$ cat config.mk
export PLATFORM = asap7
export DESIGN_NAME = unlock_seq
export DESIGN_NICKNAME = d
export VERILOG_FILES = /design/src/rtl/unlock_pkg.sv /design/src/rtl/unlock_timer.sv /design/src/rtl/unlock_seq.sv
export SDC_FILE = /design/constraint.sdc
export NUM_CORES = 1
export LEC_CHECK = 0
export BUFFER_PORTS_ARGS = -buffer_cell BUFx2_ASAP7_75t_R
export CORE_ASPECT_RATIO = 1.5
export CORE_MARGIN = 1
export CORE_UTILIZATION = 55
export CORNER = BC
export DETAILED_ROUTE_END_ITERATION = 12
export GPL_TIMING_DRIVEN = 0
export MAX_ROUTING_LAYER = M5
export PLACE_DENSITY = 0.79
export SLEW_MARGIN = 20
export SYNTH_ARGS = -nofsm -noshare
export SYNTH_HDL_FRONTEND = slang
export SYNTH_SLANG_ARGS = --single-unit
$ cat constraint.sdc
# times in ps, capacitances in fF
create_clock -name clk -period 280 [get_ports clk]
set_input_delay 14 -clock clk [delete_from_list [all_inputs] [get_ports clk]]
set_output_delay 14 -clock clk [all_outputs]
set_load 1 [all_outputs]
$ cat src/rtl/unlock_pkg.sv
// Shared definitions for the unlock_seq code lock: state encoding, clear key
// and the sizing helper for the shared window/lockout timer.
package unlock_pkg;

  typedef enum logic [1:0] {
    LOCKED  = 2'd0,
    OPEN    = 2'd1,
    LOCKOUT = 2'd2
  } state_t;

  localparam logic [7:0] CLEAR_CHAR = 8'h23;

  // The timer is loaded with (cycles - 1), so it must hold max(cycles) - 1.
  function automatic int timer_width(input int open_cycles, input int lockout_cycles);
    int longest;
    longest = (open_cycles > lockout_cycles) ? open_cycles : lockout_cycles;
    return (longest >= 2) ? $clog2(longest) : 1;
  endfunction

endpackage

$ cat src/rtl/unlock_timer.sv
// Loadable down-counter; expired pulses for one cycle once the loaded count has
// run down to zero, i.e. load_value + 1 cycles after the load edge.
module unlock_timer #(
  parameter int W = 4
) (
  input  logic         clk,
  input  logic         rst_n,
  input  logic         load,
  input  logic [W-1:0] load_value,
  output logic         expired
);

  logic [W-1:0] count;
  logic         running;

  // NOTE: sequential state uses non-blocking assignments so every flop samples
  // pre-edge values and simulation matches the synthesized registers.
  always_ff @(posedge clk or negedge rst_n) begin
    if (!rst_n) begin
      count   <= '0;
      running <= 1'b0;
    end else if (load) begin
      count   <= load_value;
      running <= 1'b1;
    end else if (running) begin
      if (count == '0) running <= 1'b0;
      else             count   <= count - 1'b1;
    end
  end

  assign expired = running && (count == '0);

endmodule

$ cat src/rtl/unlock_seq.sv
// Programmable code lock: fixed-length attempts against a runtime-reprogrammable
// code, with failed-attempt lockout and a timed unlock window.
module unlock_seq
  import unlock_pkg::*;
#(
  parameter int                         CHAR_W         = 8,
  parameter int                         CODE_LEN       = 4,
  parameter logic [CODE_LEN*CHAR_W-1:0] RESET_CODE     = "ABCD",
  parameter int                         MAX_TRIES      = 3,
  parameter int                         OPEN_CYCLES    = 8,
  parameter int                         LOCKOUT_CYCLES = 16
) (
  input  logic                               clk,
  input  logic                               reset,
  input  logic [CHAR_W-1:0]                  char_in,
  input  logic                               char_valid,
  input  logic                               prog_en,
  output logic                               out,
  output logic                               locked_out,
  output logic [$clog2(MAX_TRIES+1)-1:0]     fail_cnt,
  output logic [1:0]                         state
);

  localparam int CODE_W = CODE_LEN * CHAR_W;
  localparam int POS_W  = (CODE_LEN > 1) ? $clog2(CODE_LEN) : 1;
  localparam int FC_W   = $clog2(MAX_TRIES + 1);
  localparam int TW     = timer_width(OPEN_CYCLES, LOCKOUT_CYCLES);

  localparam logic [POS_W-1:0] LAST_POS  = POS_W'(CODE_LEN - 1);
  localparam logic [FC_W-1:0]  FAIL_MAX  = FC_W'(MAX_TRIES);
  localparam logic [TW-1:0]    OPEN_LOAD = TW'(OPEN_CYCLES - 1);
  localparam logic [TW-1:0]    LOCK_LOAD = TW'(LOCKOUT_CYCLES - 1);

  state_t             st;
  logic [CODE_W-1:0]  code;
  logic [CODE_W-1:0]  entry;
  logic [CODE_W-1:0]  stage;
  logic [POS_W-1:0]   pos;
  logic [POS_W-1:0]   stage_pos;

  logic               is_clear;
  logic               entry_last;
  logic               stage_last;
  logic               match;
  logic [CODE_W-1:0]  entry_shift;
  logic [CODE_W-1:0]  stage_shift;
  logic [FC_W-1:0]    fail_next;
  logic               timer_load;
  logic [TW-1:0]      timer_value;
  logic               timer_expired;

  // Characters shift in at the LSB end, so the first one ends up in the MSBs.
  assign entry_shift = CODE_W'({entry, char_in});
  assign stage_shift = CODE_W'({stage, char_in});
  assign is_clear    = (char_in == CHAR_W'(CLEAR_CHAR));
  assign entry_last  = (pos == LAST_POS);
  assign stage_last  = (stage_pos == LAST_POS);
  assign match       = (entry_shift == code);
  assign fail_next   = fail_cnt + 1'b1;

  // NOTE: every output of an always_comb gets a default first, so no path can
  // leave it unassigned and infer a latch.
  always_comb begin
    timer_load  = 1'b0;
    timer_value = OPEN_LOAD;
    if (st == LOCKED && char_valid && !is_clear && entry_last) begin
      timer_load = 1'b1;
      if (!match) timer_value = LOCK_LOAD;
    end
  end

  unlock_timer #(
    .W (TW)
  ) u_timer (
    .clk        (clk),
    .rst_n      (reset),
    .load       (timer_load),
    .load_value (timer_value),
    .expired    (timer_expired)
  );

  // NOTE: the code register and both buffers are a few flops, not a RAM, so
  // they take reset values; the code must come back as RESET_CODE anyway.
  always_ff @(posedge clk or negedge reset) begin
    if (!reset) begin
      st         <= LOCKED;
      out        <= 1'b0;
      locked_out <= 1'b0;
      fail_cnt   <= '0;
      code       <= RESET_CODE;
      entry      <= '0;
      pos        <= '0;
      stage      <= '0;
      stage_pos  <= '0;
    end else begin
      case (st)
        LOCKED: begin
          stage_pos <= '0;
          if (char_valid) begin
            if (is_clear) begin
              pos <= '0;
            end else if (entry_last) begin
              pos <= '0;
              if (match) begin
                st       <= OPEN;
                out      <= 1'b1;
                fail_cnt <= '0;
              end else if (fail_next == FAIL_MAX) begin
                st         <= LOCKOUT;
                locked_out <= 1'b1;
                fail_cnt   <= fail_next;
              end else begin
                fail_cnt <= fail_next;
              end
            end else begin
              entry <= entry_shift;
              pos   <= pos + 1'b1;
            end
          end
        end

        OPEN: begin
          // A completing character wins over expiry on the same edge: it was
          // presented while the window was still open.
          if (prog_en && char_valid && !is_clear && stage_last) begin
            code      <= stage_shift;
            st        <= LOCKED;
            out       <= 1'b0;
            stage_pos <= '0;
            pos       <= '0;
          end else if (timer_expired) begin
            st        <= LOCKED;
            out       <= 1'b0;
            stage_pos <= '0;
            pos       <= '0;
          end else if (!prog_en || (char_valid && is_clear)) begin
            stage_pos <= '0;
          end else if (char_valid) begin
            stage     <= stage_shift;
            stage_pos <= stage_pos + 1'b1;
          end
        end

        LOCKOUT: begin
          if (timer_expired) begin
            st         <= LOCKED;
            locked_out <= 1'b0;
            fail_cnt   <= '0;
            pos        <= '0;
          end
        end

        default: begin
          st         <= LOCKED;
          out        <= 1'b0;
          locked_out <= 1'b0;
          pos        <= '0;
          stage_pos  <= '0;
        end
      endcase
    end
  end

  assign state = st;

endmodule

# == After elaboration in Yosys (flattened, before gate mapping) ==
# Cells that the tools add are included.
# Widths: inputs -> output; s select.
# classes
addsub,4
eq_ne,18
mux,47
bitwise_logic,7
n_reduce_logical,24
# ops
operator,count
$mux 2,21
$eq 32x32->1,1
$mux 4,5
$mux 1,15
$ne 2x2->1 const B,7
$pmux 2 s3,2
$reduce_and 5->1,2
$eq 2x2->1 const B,4
$eq 8x6->1 const B,1
$logic_and 1x1->1,8
$pmux 2 s2,2
$reduce_and 4->1,2
$not 1->1,7
$reduce_and 7->1,1
$add 2x1->2 const B,3
$pmux 1 s3,2
$reduce_and 2->1,3
$reduce_and 6->1,1
$ne 5x5->1 const B,1
$logic_not 4->1,1
$reduce_bool 2->1,2
$sub 4x1->4 const B,1
$ne 3x2->1 const B,1
$ne 3x3->1 const B,1
other kinds (5),6
# word_totals
ff_bits,95
input_bits,12
output_inout_bits,6
word_cells,111

# == Depth between registers and ports, before layout ==
# Gate-level depths: netlist (run 1).
# logic_depth
depth_word,8
mapped_depth,9

# == Modules after synthesis ==
# Synthesis (run 1) repeated with hierarchy kept, for this count alone.
# hier_totals
hier_cells,417
hier_area_um2,68.555
# by_module_without_submodules
module,instances,cells_per_inst,area_each_um2,seq_area_each_um2
unlock_seq,1,385,63.788,34.117
unlock_timer,1,32,4.768,1.895

# == Worst setup path before layout (run 1) ==
# OpenSTA, ideal clock, no wires.
# synth_timing
path_type,reg-to-reg
start,register u_timer.count[0]
end,register stage[20]
t_arrival_ps,200.2
required_ps,265.0
slack_ps,64.7
path_stages_with_launch,8
period_less_slack_ps,215.3
cell_sequence,DFFASRHQNx1 NAND2x1 OR4x2 OA211x2 AND3x4 BUFx4f AND2x2 AOI21x1
# synth_between
elab_chain_len,4
# synth_lines
element,line_no,rtl
from (decl),unlock_timer.sv:13,logic [W-1:0] count;
from (signal assigned),unlock_timer.sv:23,count <= load_value;
from (signal assigned),unlock_timer.sv:27,else count <= count - 1'b1;
$logic_not 4->1,unlock_timer.sv:31,assign expired = running && (count == '0);
$logic_and 1x1->1,unlock_timer.sv:31,
$not 1->1 (no line),-,
$reduce_and 5->1 (no line),-,
to (signal assigned),unlock_seq.sv:139,stage <= stage_shift;
to (decl),unlock_seq.sv:37,logic [CODE_W-1:0] stage;
# No other way between the ends.
# A chain may end at the register's enable or synchronous reset.

# == Final worst setup path (run 1) ==
# Ends and elaborated chain as after synthesis.

==> metrics.txt, run 1 <==
critical path type reg -> reg; post-layout util about two thirds; nets@finish approximately 560; maximum VDD drop ~7.2 mV; Die H between 15 and 20 um; clock tree from TritonCTS built; Min Clock Period, post-route between 200 and 250 ps; vias 4212; # placed instances roughly 620; clock-pin slew on the worst setup and hold paths between 20 and 25 ps; CTS root buffer BUFx4; Worst-Margin Slew between 100 and 150 ps; # diodes 0; Reg2Reg Setup Slack between 40 and 50 ps; # rows 50; crit path cell chain NAND2x1 > OR4x2 > OA211x2 > AND3x4 > BUFx4f > AND2x2 > AOI21x1; share of layout cells above drive strength 1 around a third; Critical Path Max Stage Delay between 50 and 60 ps; Power, Total about 1.6 mW; fin. max-slew vios 0; element type at the critical path start register; Yosys cell types 35; async set-reset flop share out of synthesis 100%; ys flop type DFFASRHQNx1; RR Endpoint stage[20]; reg2reg path depth 7; vias in the first global route roughly 4100; Slowest-stage cell, CP DFFASRHQNx1; Via density ~6.4; Setup crit end kind register; DR iter-0 viols 87; Avg Cell Area, Syn 0.168 sq um; register bit total from synthesis 95; Worst Hold Class in -> reg; Buffers on Ports 17; largest net degree at the start of global routing 35; aggregate global routing overflow 0; Initial Util a little under three fifths; maxcap violations 0; Lkg Pwr 45.1 nW; clock sink count 95; crit path max fanout 10; GR Util All Layers 12.7%; max_slew headroom around 64%; Area after DPL between 70 and 80 sq um; Final Hold Fails 0; Critical R2R Launch u_timer.count[0]; routability congestion estimate 0.582; commonest non-fill, non-tap cells in the layout 95 x DFFASRHQNx1, 95 x TIEHIx1, 58 x AOI21x1; Hold Path End stage_pos[0]; pwr/cell area 19300 nW/um^2; worst hold path depth 4; global-route wire length before repair 2110 um; Worst Hold Launch char_valid; CTS Buffer Depth 2; RSZ-0062 raised after global routing no; die area between 150 and 200 sq um; Worst EP arrival between 200 and 300 ps; CTS buffer count 9; clk_skew slightly below 4 ps; Final ANT Viol Nets 0; Tcrit/Tclk final between 80% and 90%; hpwl dp roughly 960 um; setup TNS 0 ps; die width 11.1 um; I/O pin count 18; Area Overhead vs Synth 18.1%; Design Area, Final 80.3 sq um; Total Wirelength 1300 um; Final Setup Violations 0; fmax roughly 4.2 GHz; post-synthesis sequential area ratio between 50 and 60%; DRC Markers 0; critical path required time between 300 and 400 ps; Non-Filler Instances roughly 660; Core ar. 122 sq um; First-pass DRT Iterations 3; Ys Warns 1; Setup Buffers After CTS 0; htree depth 3; cells after synthesis just over 400; wire per inst 1.99 um; crit path from u_timer.count[0]; clock latency on the worst-skew pair just under 50 ps; run status complete, no violations; cell area after synthesis approximately 70 sq um
[power breakdown]
| part | switching, mW | internal [mW] | total, mW |
|---|---|---|---|
| Sequential | 0.111 | 0.598 | 0.709 |
| Combinational | 0.226 | 0.302 | 0.528 |
| Clock | 0.166 | 0.149 | 0.316 |
| Total | 0.504 | 1.05 | 1.55 |
[critical path, delay by kind of cell (launching register included)]
family	cells	cell delay, ps
AO/OA/AOI/OAI	2	47
buffers and inverters	1	20
flip-flops	1	52
AND/OR/NAND/NOR	4	98
[layer usage]
| metal | vias to the layer above | global-route usage (%) | part of all wire [%] | wire [um] |
|---|---|---|---|---|
| M1 | 1561 | - | - | - |
| M2 | 2441 | 19.3 | 32 | 415 |
| M3 | 192 | 23.6 | 61 | 789 |
| M4 | 18 | 1.61 | 6.4 | 83 |
| M5 | 0 | 1.99 | 1.2 | 15 |
| M6 | 0 | - | 0 | 0 |
| M7 | - | - | 0 | 0 |
[what timing repair did]
| action | in CTS | in global routing |
|---|---|---|
| hold buffers | 21 | 1 |
| hold endpoints to repair | 58 | 1 |
| gates resized for setup | 0 | 0 |
[cells by family (layout without fill, tap and decap cells)]
kind of cell | count (synthesis) | in the layout | share of synthesized area (%)
AO/OA/AOI/OAI | 105 | 105 | 16.8
flip-flops | 95 | 95 | 52.9
XOR/XNOR | 33 | 33 | 7.78
buffers and inverters | 37 | 93 | 4.01
other | 1 | 95 | 0.0643
AND/OR/NAND/NOR | 134 | 134 | 18.4
[worst max path at each step]
stage | to | cells after the start
global route | stage[21] | 7
CTS | stage[20] | 7
finish | stage[20] | 7
detailed placement | stage[20] | 7
global placement | stage[21] | 7
floorplan | stage[20] | 7
[Yosys cell counts (3+ instances only)]
cell	number	area, sq um
NAND2x1	6	0.525
OR3x1	3	0.262
BUFx2	9	0.656
OR4x1	10	1.02
NOR2x1	31	2.71
XOR2x2	24	3.85
AND2x2	42	3.67
OA21x2	7	0.714
OR4x2	3	0.350
OA211x2	3	0.350
XNOR2x2	9	1.44
OAI21x1	5	0.583
AO21x1	27	2.36
INVx1	15	0.656
AOI21x1	58	6.77
DFFASRHQNx1	95	36.0
AND3x1	28	2.45
BUFx3	9	0.787
[flip-flops by register name, indices dropped and copies added (netlist names), 2 cells and up]
name,cells
state,2
fail_cnt,2
code,32
stage,24
pos,2
entry,24
stage_pos,2
u_timer.count,4
[area by class of cell]
class | instances | area [sq um]
multi-input combinational | 272 | 29.2
tap | 100 | 2.92
fill | 621 | 41.4
buffer | 21 | 1.97
sequential | 95 | 36.0
clock buffer | 13 | 1.63
tie | 95 | 4.16
clock inverter | 2 | 0.146
inverter | 16 | 0.758
timing repair buffer | 41 | 3.50
[metrics by stage]
step | hold WS (ps) | setup slack, ps
floorplan | -11.8 | 64.7
global placement | 37.3 | 51.4
detailed placement | 25.3 | 49.5
CTS | 0.370 | 45.1
global route | 1.55 | 39.2
finish | 1.82 | 44.3
Power figures use the tool's default switching activity.
==> inputs of run 2 (changes only) <==
--- a/config.mk
+++ b/config.mk
@@ -13,7 +13,7 @@
 export DETAILED_ROUTE_END_ITERATION = 12
 export GPL_TIMING_DRIVEN = 0
 export MAX_ROUTING_LAYER = M5
-export PLACE_DENSITY = 0.79
+export PLACE_DENSITY = 0.82
 export SLEW_MARGIN = 20
 export SYNTH_ARGS = -nofsm -noshare
 export SYNTH_HDL_FRONTEND = slang
==> constraint.sdc (replaced) <==
# times in ps, capacitances in fF
create_clock -name clk -period 200 [get_ports clk]
set_input_delay 10 -clock clk [delete_from_list [all_inputs] [get_ports clk]]
set_output_delay 10 -clock clk [all_outputs]
set_load 1 [all_outputs]
==> run 2 against run 1 <==
Net effect: the flow now finishes with violations (setup timing); non-clock buffer count up 38; critical path depth unchanged; largest cell class unchanged; clock skew down 0.10 ps; sequential power up 37%; first-iteration DRC count up 2.3%; register-to-register slack worse by 65 ps.
==> metrics.txt, run 2 (synthesis gave the netlist of run 1 again) <==
htree depth 3 (unchanged); commonest non-fill, non-tap cells in the layout 95 x DFFASRHQNx1, 95 x TIEHIx1, 58 x AOI21x1; vias 4398 (+4.4%); Lkg Pwr 52.7 nW (+17%); Final ANT Viol Nets 0 (unchanged); clock sink count 95 (unchanged); Power, Total 2.25 mW (+45%); Crit path top cell by count OR4x1; Buffers on Ports 17 (unchanged); Largest register FFs 32 (unchanged); busiest grt layer M3; M4 GRT Util 1.68% (+0.070 points); Design Area, Final 85.8 sq um (+6.9%); clock tree from TritonCTS built; hpwl dp 955 um (-0.66%); Tcrit/Tclk final 110% (+26 points); area occupied by multi-input gates 30.6 sq um (+4.6%); CTS Buffer Depth 2 (unchanged); Total Wirelength 1370 um (+5.3%); Worst EP arrival 256 ps (-15 ps); critical path type reg -> reg; Area after DPL 77.6 sq um (+0.80%); element type at the critical path start register; Non-Filler Instances 694 (+6.0%); die area 173 sq um (unchanged); run status finished, violations left; Worst Hold Class in -> reg; DR iter-0 viols 89 (+2.3%); Reg area 36.0 sq um (unchanged); setup ws final -20.8 ps (-65.1 ps); global-route wire length before repair 2160 um (+2.6%); aggregate global routing overflow 0 (unchanged); critical path required time 235 ps (-80 ps); Setup crit end kind register; pwr/cell area 26200 nW/um^2 (+36%); max_slew headroom 50.9% (-13 points); CTS root buffer BUFx4; Slowest-stage cell, CP DFFASRHQNx1; clk_skew 3.80 ps (-0.105 ps); Die H 15.6 um (unchanged); crit path cell chain XOR2x2 > OR4x1 > OR4x1 > OR5x1 > BUFx3 > OA211x2 > OAI21x1; clock latency on the worst-skew pair 49 ps (about the same); fillers 576 (-7.2%); Initial Util 55.9% (unchanged); CTS buffer count 9 (unchanged); Min Clock Period, post-route 221 ps (-14.9 ps); I/O pin count 18 (unchanged); leading registers by flop count code (32), entry (24), stage (24); Core ar. 122 sq um (unchanged); failing checks setup timing; Final Hold Fails 0 (unchanged); fin. max-slew vios 0 (unchanged); # diodes 0 (unchanged); Worst-Margin Slew 157 ps (+41.4 ps); maximum VDD drop 7.51 mV (+4.7%); Area Overhead vs Synth 26.2%; largest net degree at the start of global routing 49 (+40%); RSZ-0062 raised after global routing yes; Final Setup Violations 30 (+30); # placed instances 618 (unchanged); # rows 50 (unchanged); Critical Path Max Stage Delay 52 ps (about the same); routability congestion estimate 0.610 (+4.9%); M3 Resource Use GR 23.9% (+0.31 points); clock-pin slew on the worst setup and hold paths 22 ps (about the same); GR Util All Layers 13.1% (+0.45 points); share of layout cells above drive strength 1 37.4% (+6.0 points); nets@finish 601 (+6.7%); wire per inst 1.98 um (-0.62%); M2 Track Usage GR 19.9% (+0.61 points); vias in the first global route 4257 (+2.7%); First-pass DRT Iterations 4 (+1); fmax 4.53 GHz (+6.7%); Most flops, register code; Via density 6.34 (-1.5%); die width 11.1 um (unchanged); maxcap violations 0 (unchanged); crit path max fanout 6 (-4); setup TNS -322 ps (-322 ps); DRC Markers 0 (unchanged)
-- run 2: cell count changes in the layout (fill, tap and decap cells not counted), sizes merged --
cell | before | now
BUF | 75 | 112
INV | 18 | 20
-- run 2: metal layers --
| layer | vias to the layer above | share of wire [%] | wire length, um |
|---|---|---|---|
| M1 | 1638 | - | - |
| M2 | 2515 | 31 | 424 |
| M3 | 222 | 59 | 813 |
| M4 | 23 | 7.5 | 103 |
| M5 | 0 | 2.3 | 31 |
| M6 | 0 | 0 | 0 |
| M7 | - | 0 | 0 |
-- run 2: through the flow --
| step | util, % | hold slack, ps | setup slack, ps |
|---|---|---|---|
| floorplan | - | -15.8 | -11.5 |
| global placement | 63.2 | 32.8 | -24.1 |
| detailed placement | 63.7 | 27.2 | -24.8 |
| CTS | 69.2 | 3.92 | -18.9 |
| global route | 70.5 | 4.23 | -24.2 |
| finish | 70.5 | 5.43 | -20.8 |
-- run 2: area by class of cell --
class,instances,share of cell area [%]
flip-flops and latches,95,41.9
multi-input cells,272,35.6
repair buffers,81,8.49
tie cells,95,4.84
well taps,100,3.40
plain buffers,19,2.68
clock buffers,12,1.75
inverters,16,0.883
clock inverters,4,0.374
-- run 2: timing repair --
item | 4_1_cts | 5_1_grt
hold buffers | 25 | 0
endpoints found under the setup margin | 60 | 69
endpoints found under the hold margin | 80 | 0
setup buffers | 20 | 15
cloned | 3 | 0
pin swaps | 7 | 6
gates resized for setup | 23 | 12
-- run 2: final timing paths --
check                            from    endpoint  slack, ps  cells past startpoint
setup / recovery             code[13]  locked_out        -21                      7
min in group asynchronous       reset     code[2]          8                      6
hold reg to reg            locked_out  locked_out         38                      1
setup reg to reg             code[13]  locked_out        -21                      7
hold / removal             char_in[2]     code[2]          5                      4
max in group asynchronous       reset     code[6]         72                      7
-- run 2: worst max-delay path: cells and delay by family, from the launching register on --
kind                   cells  cell delay (ps)
XOR/XNOR                   1               24
AND/OR/NAND/NOR            3               78
buffers and inverters      1               18
flip-flops                 1               52
AO/OA/AOI/OAI              2               33
-- run 2: report_power, final --
part	leakage [nW]	switching [mW]	internal, mW	total, mW
registers	11.9	0.131	0.837	0.968
logic	39.4	0.358	0.482	0.840
clock network	1.45	0.244	0.198	0.442
total	52.7	0.733	1.52	2.25
==> inputs of run 3 (changes only) <==
--- a/config.mk
+++ b/config.mk
@@ -14,6 +14,7 @@
 export GPL_TIMING_DRIVEN = 0
 export MAX_ROUTING_LAYER = M5
 export PLACE_DENSITY = 0.82
+export SKIP_CTS_REPAIR_TIMING = 1
 export SLEW_MARGIN = 20
 export SYNTH_ARGS = -nofsm -noshare
 export SYNTH_HDL_FRONTEND = slang
==> run 3 against run 2 <==
Net effect: the flow still finishes with violations (setup timing); first-iteration DRC count rose by 28%; utilization down 0.63 points; critical path depth is the same; sequential share of layout area grew 0.38 points.
==> metrics.txt, run 3 (synthesis gave the netlist of run 1 again) <==
largest net degree at the start of global routing 49 (unchanged); Most flops, register code; setup ws final -22.8 ps (-1.94 ps); CTS buffer count 9 (unchanged); fin. max-slew vios 0 (unchanged); crit path cell chain XOR2x2 > OR4x1 > OR4x1 > OR5x1 > BUFx3 > OA211x2 > OAI21x1; Critical Path Max Stage Delay 52 ps (about the same); fillers 583 (+1.2%); Core ar. 122 sq um (unchanged); vias in the first global route 3971 (-6.7%); Final Hold Fails 0 (unchanged); WL M4 91 um (-12%); post-layout util 69.9% (-0.63 points); # diodes 0 (unchanged); Crit path top cell by count OR4x1; First-pass DRT Iterations 3 (-1); max_slew headroom 81.5% (+31 points); run status finished, violations left; critical path required time 235 ps (about the same); failing checks setup timing; Final ANT Viol Nets 0 (unchanged); clock tree from TritonCTS built; die width 11.1 um (unchanged); die area 173 sq um (unchanged); Power, Total 2.22 mW (-1.3%); Setup crit end kind register; area occupied by multi-input gates 30.4 sq um (-0.57%); Reg area 36.0 sq um (unchanged); vias 4324 (-1.7%); commonest non-fill, non-tap cells in the layout 95 x DFFASRHQNx1, 95 x TIEHIx1, 58 x AOI21x1; Worst EP arrival 258 ps (+2 ps); clock sink count 95 (unchanged); M2 WL 428 um (+0.94%); Via density 6.29 (-0.68%); pre-CTS WS -24.8 ps (unchanged); pwr/cell area 26100 nW/um^2 (-0.39%); Initial Util 55.9% (unchanged); htree depth 3 (unchanged); leading registers by flop count code (32), entry (24), stage (24); maximum VDD drop 7.44 mV (-0.92%); I/O pin count 18 (unchanged); DR iter-0 viols 114 (+28%); RSZ-0062 raised after global routing yes; # rows 50 (unchanged); Total Wirelength 1350 um (-1.8%); share of layout cells above drive strength 1 35.9% (-1.4 points); crit path max fanout 7 (+1); Worst-Margin Slew 59.3 ps (-97.9 ps); Non-Filler Instances 687 (-1.0%); clock-pin slew on the worst setup and hold paths 22 ps (about the same); Lkg Pwr 51.9 nW (-1.5%); CTS Buffer Depth 2 (unchanged); wire per inst 1.96 um (-0.82%); Die H 15.6 um (unchanged); clock latency on the worst-skew pair 49 ps (about the same); fmax 4.49 GHz (-0.87%); Tcrit/Tclk final 111% (+0.97 points); maxcap violations 0 (unchanged); routability congestion estimate 0.610 (unchanged); critical path type reg -> reg; wire length on M3 796 um (-2.1%); Final Setup Violations 33 (+10%); hpwl dp 955 um (unchanged); aggregate global routing overflow 0 (unchanged); global-route wire length before repair 2000 um (-7.2%); Worst path top cell family by delay simple AND/OR/NAND/NOR gates; Buffers on Ports 17 (unchanged); Largest register FFs 32 (unchanged); clk_skew 4.22 ps (+0.417 ps); # placed instances 618 (unchanged); CTS root buffer BUFx4; Min Clock Period, post-route 223 ps (+1.94 ps); Worst Hold Class in -> async; Area Overhead vs Synth 25.1%; worst hold margin 1.84 ps (-3.59 ps); GR Util All Layers 12.1% (-1.0 points); Slowest-stage cell, CP DFFASRHQNx1; element type at the critical path start register; nets@finish 594 (-1.2%); Buf+Inv Stages, Crit Path 1 (unchanged); DRC Markers 0 (unchanged)
==> run 3: changes by cell type in the layout (fill, tap and decap cells not counted), sizes merged <==
cell / previous run / this run
BUF: 112 / 105
==> run 3: layout make-up <==
cell class | count | share of cell area (%)
tie | 95 | 4.88
timing repair buffer | 73 | 7.69
buffer | 20 | 2.88
clock inverter | 4 | 0.377
inverter | 16 | 0.891
clock buffer | 12 | 1.77
tap | 100 | 3.43
multi-input combinational | 272 | 35.7
sequential | 95 | 42.3
==> run 3: power breakdown <==
part / total [mW] / switching, mW / internal, mW
logic: 0.804 / 0.342 / 0.462
clock network: 0.442 / 0.243 / 0.198
registers: 0.976 / 0.140 / 0.836
total: 2.22 / 0.725 / 1.50
==> run 3: metal layers <==
layer | up-vias | share of wire, % | global-route usage (%)
M7 | - | 0 | -
M6 | 0 | 0 | -
M5 | 0 | 2.3 | 2.72
M4 | 23 | 6.8 | 1.61
M3 | 200 | 59 | 21.9
M2 | 2477 | 32 | 18.5
M1 | 1624 | - | -
==> run 3: worst register-to-register path, stage delays in order, from the launching register on <==
cell and delay [ps]:
DFFASRHQNx1 52, XOR2x2 23, OR4x1 27, OR4x1 26
OR5x1 26, BUFx3 19, OA211x2 25, OAI21x1 9
==> run 3: final timing paths <==
| check | start | end | slack (ps) | cells past startpoint |
|---|---|---|---|---|
| setup reg to reg | entry[12] | locked_out | -23 | 7 |
| setup / recovery | entry[12] | locked_out | -23 | 7 |
| min in group clk | char_in[4] | entry[4] | 5 | 4 |
| hold reg to reg | locked_out | locked_out | 38 | 1 |
| max in group asynchronous | reset | code[30] | 133 | 6 |
| hold / removal | reset | entry[17] | 2 | 5 |
==> run 3: metrics by stage <==
step	instance area (sq um)	TNS (ps)
floorplan	72.7	-237
global placement	76.9	-655
detailed placement	77.6	-681
CTS	79.4	-860
global route	85.1	-646
finish	85.1	-535
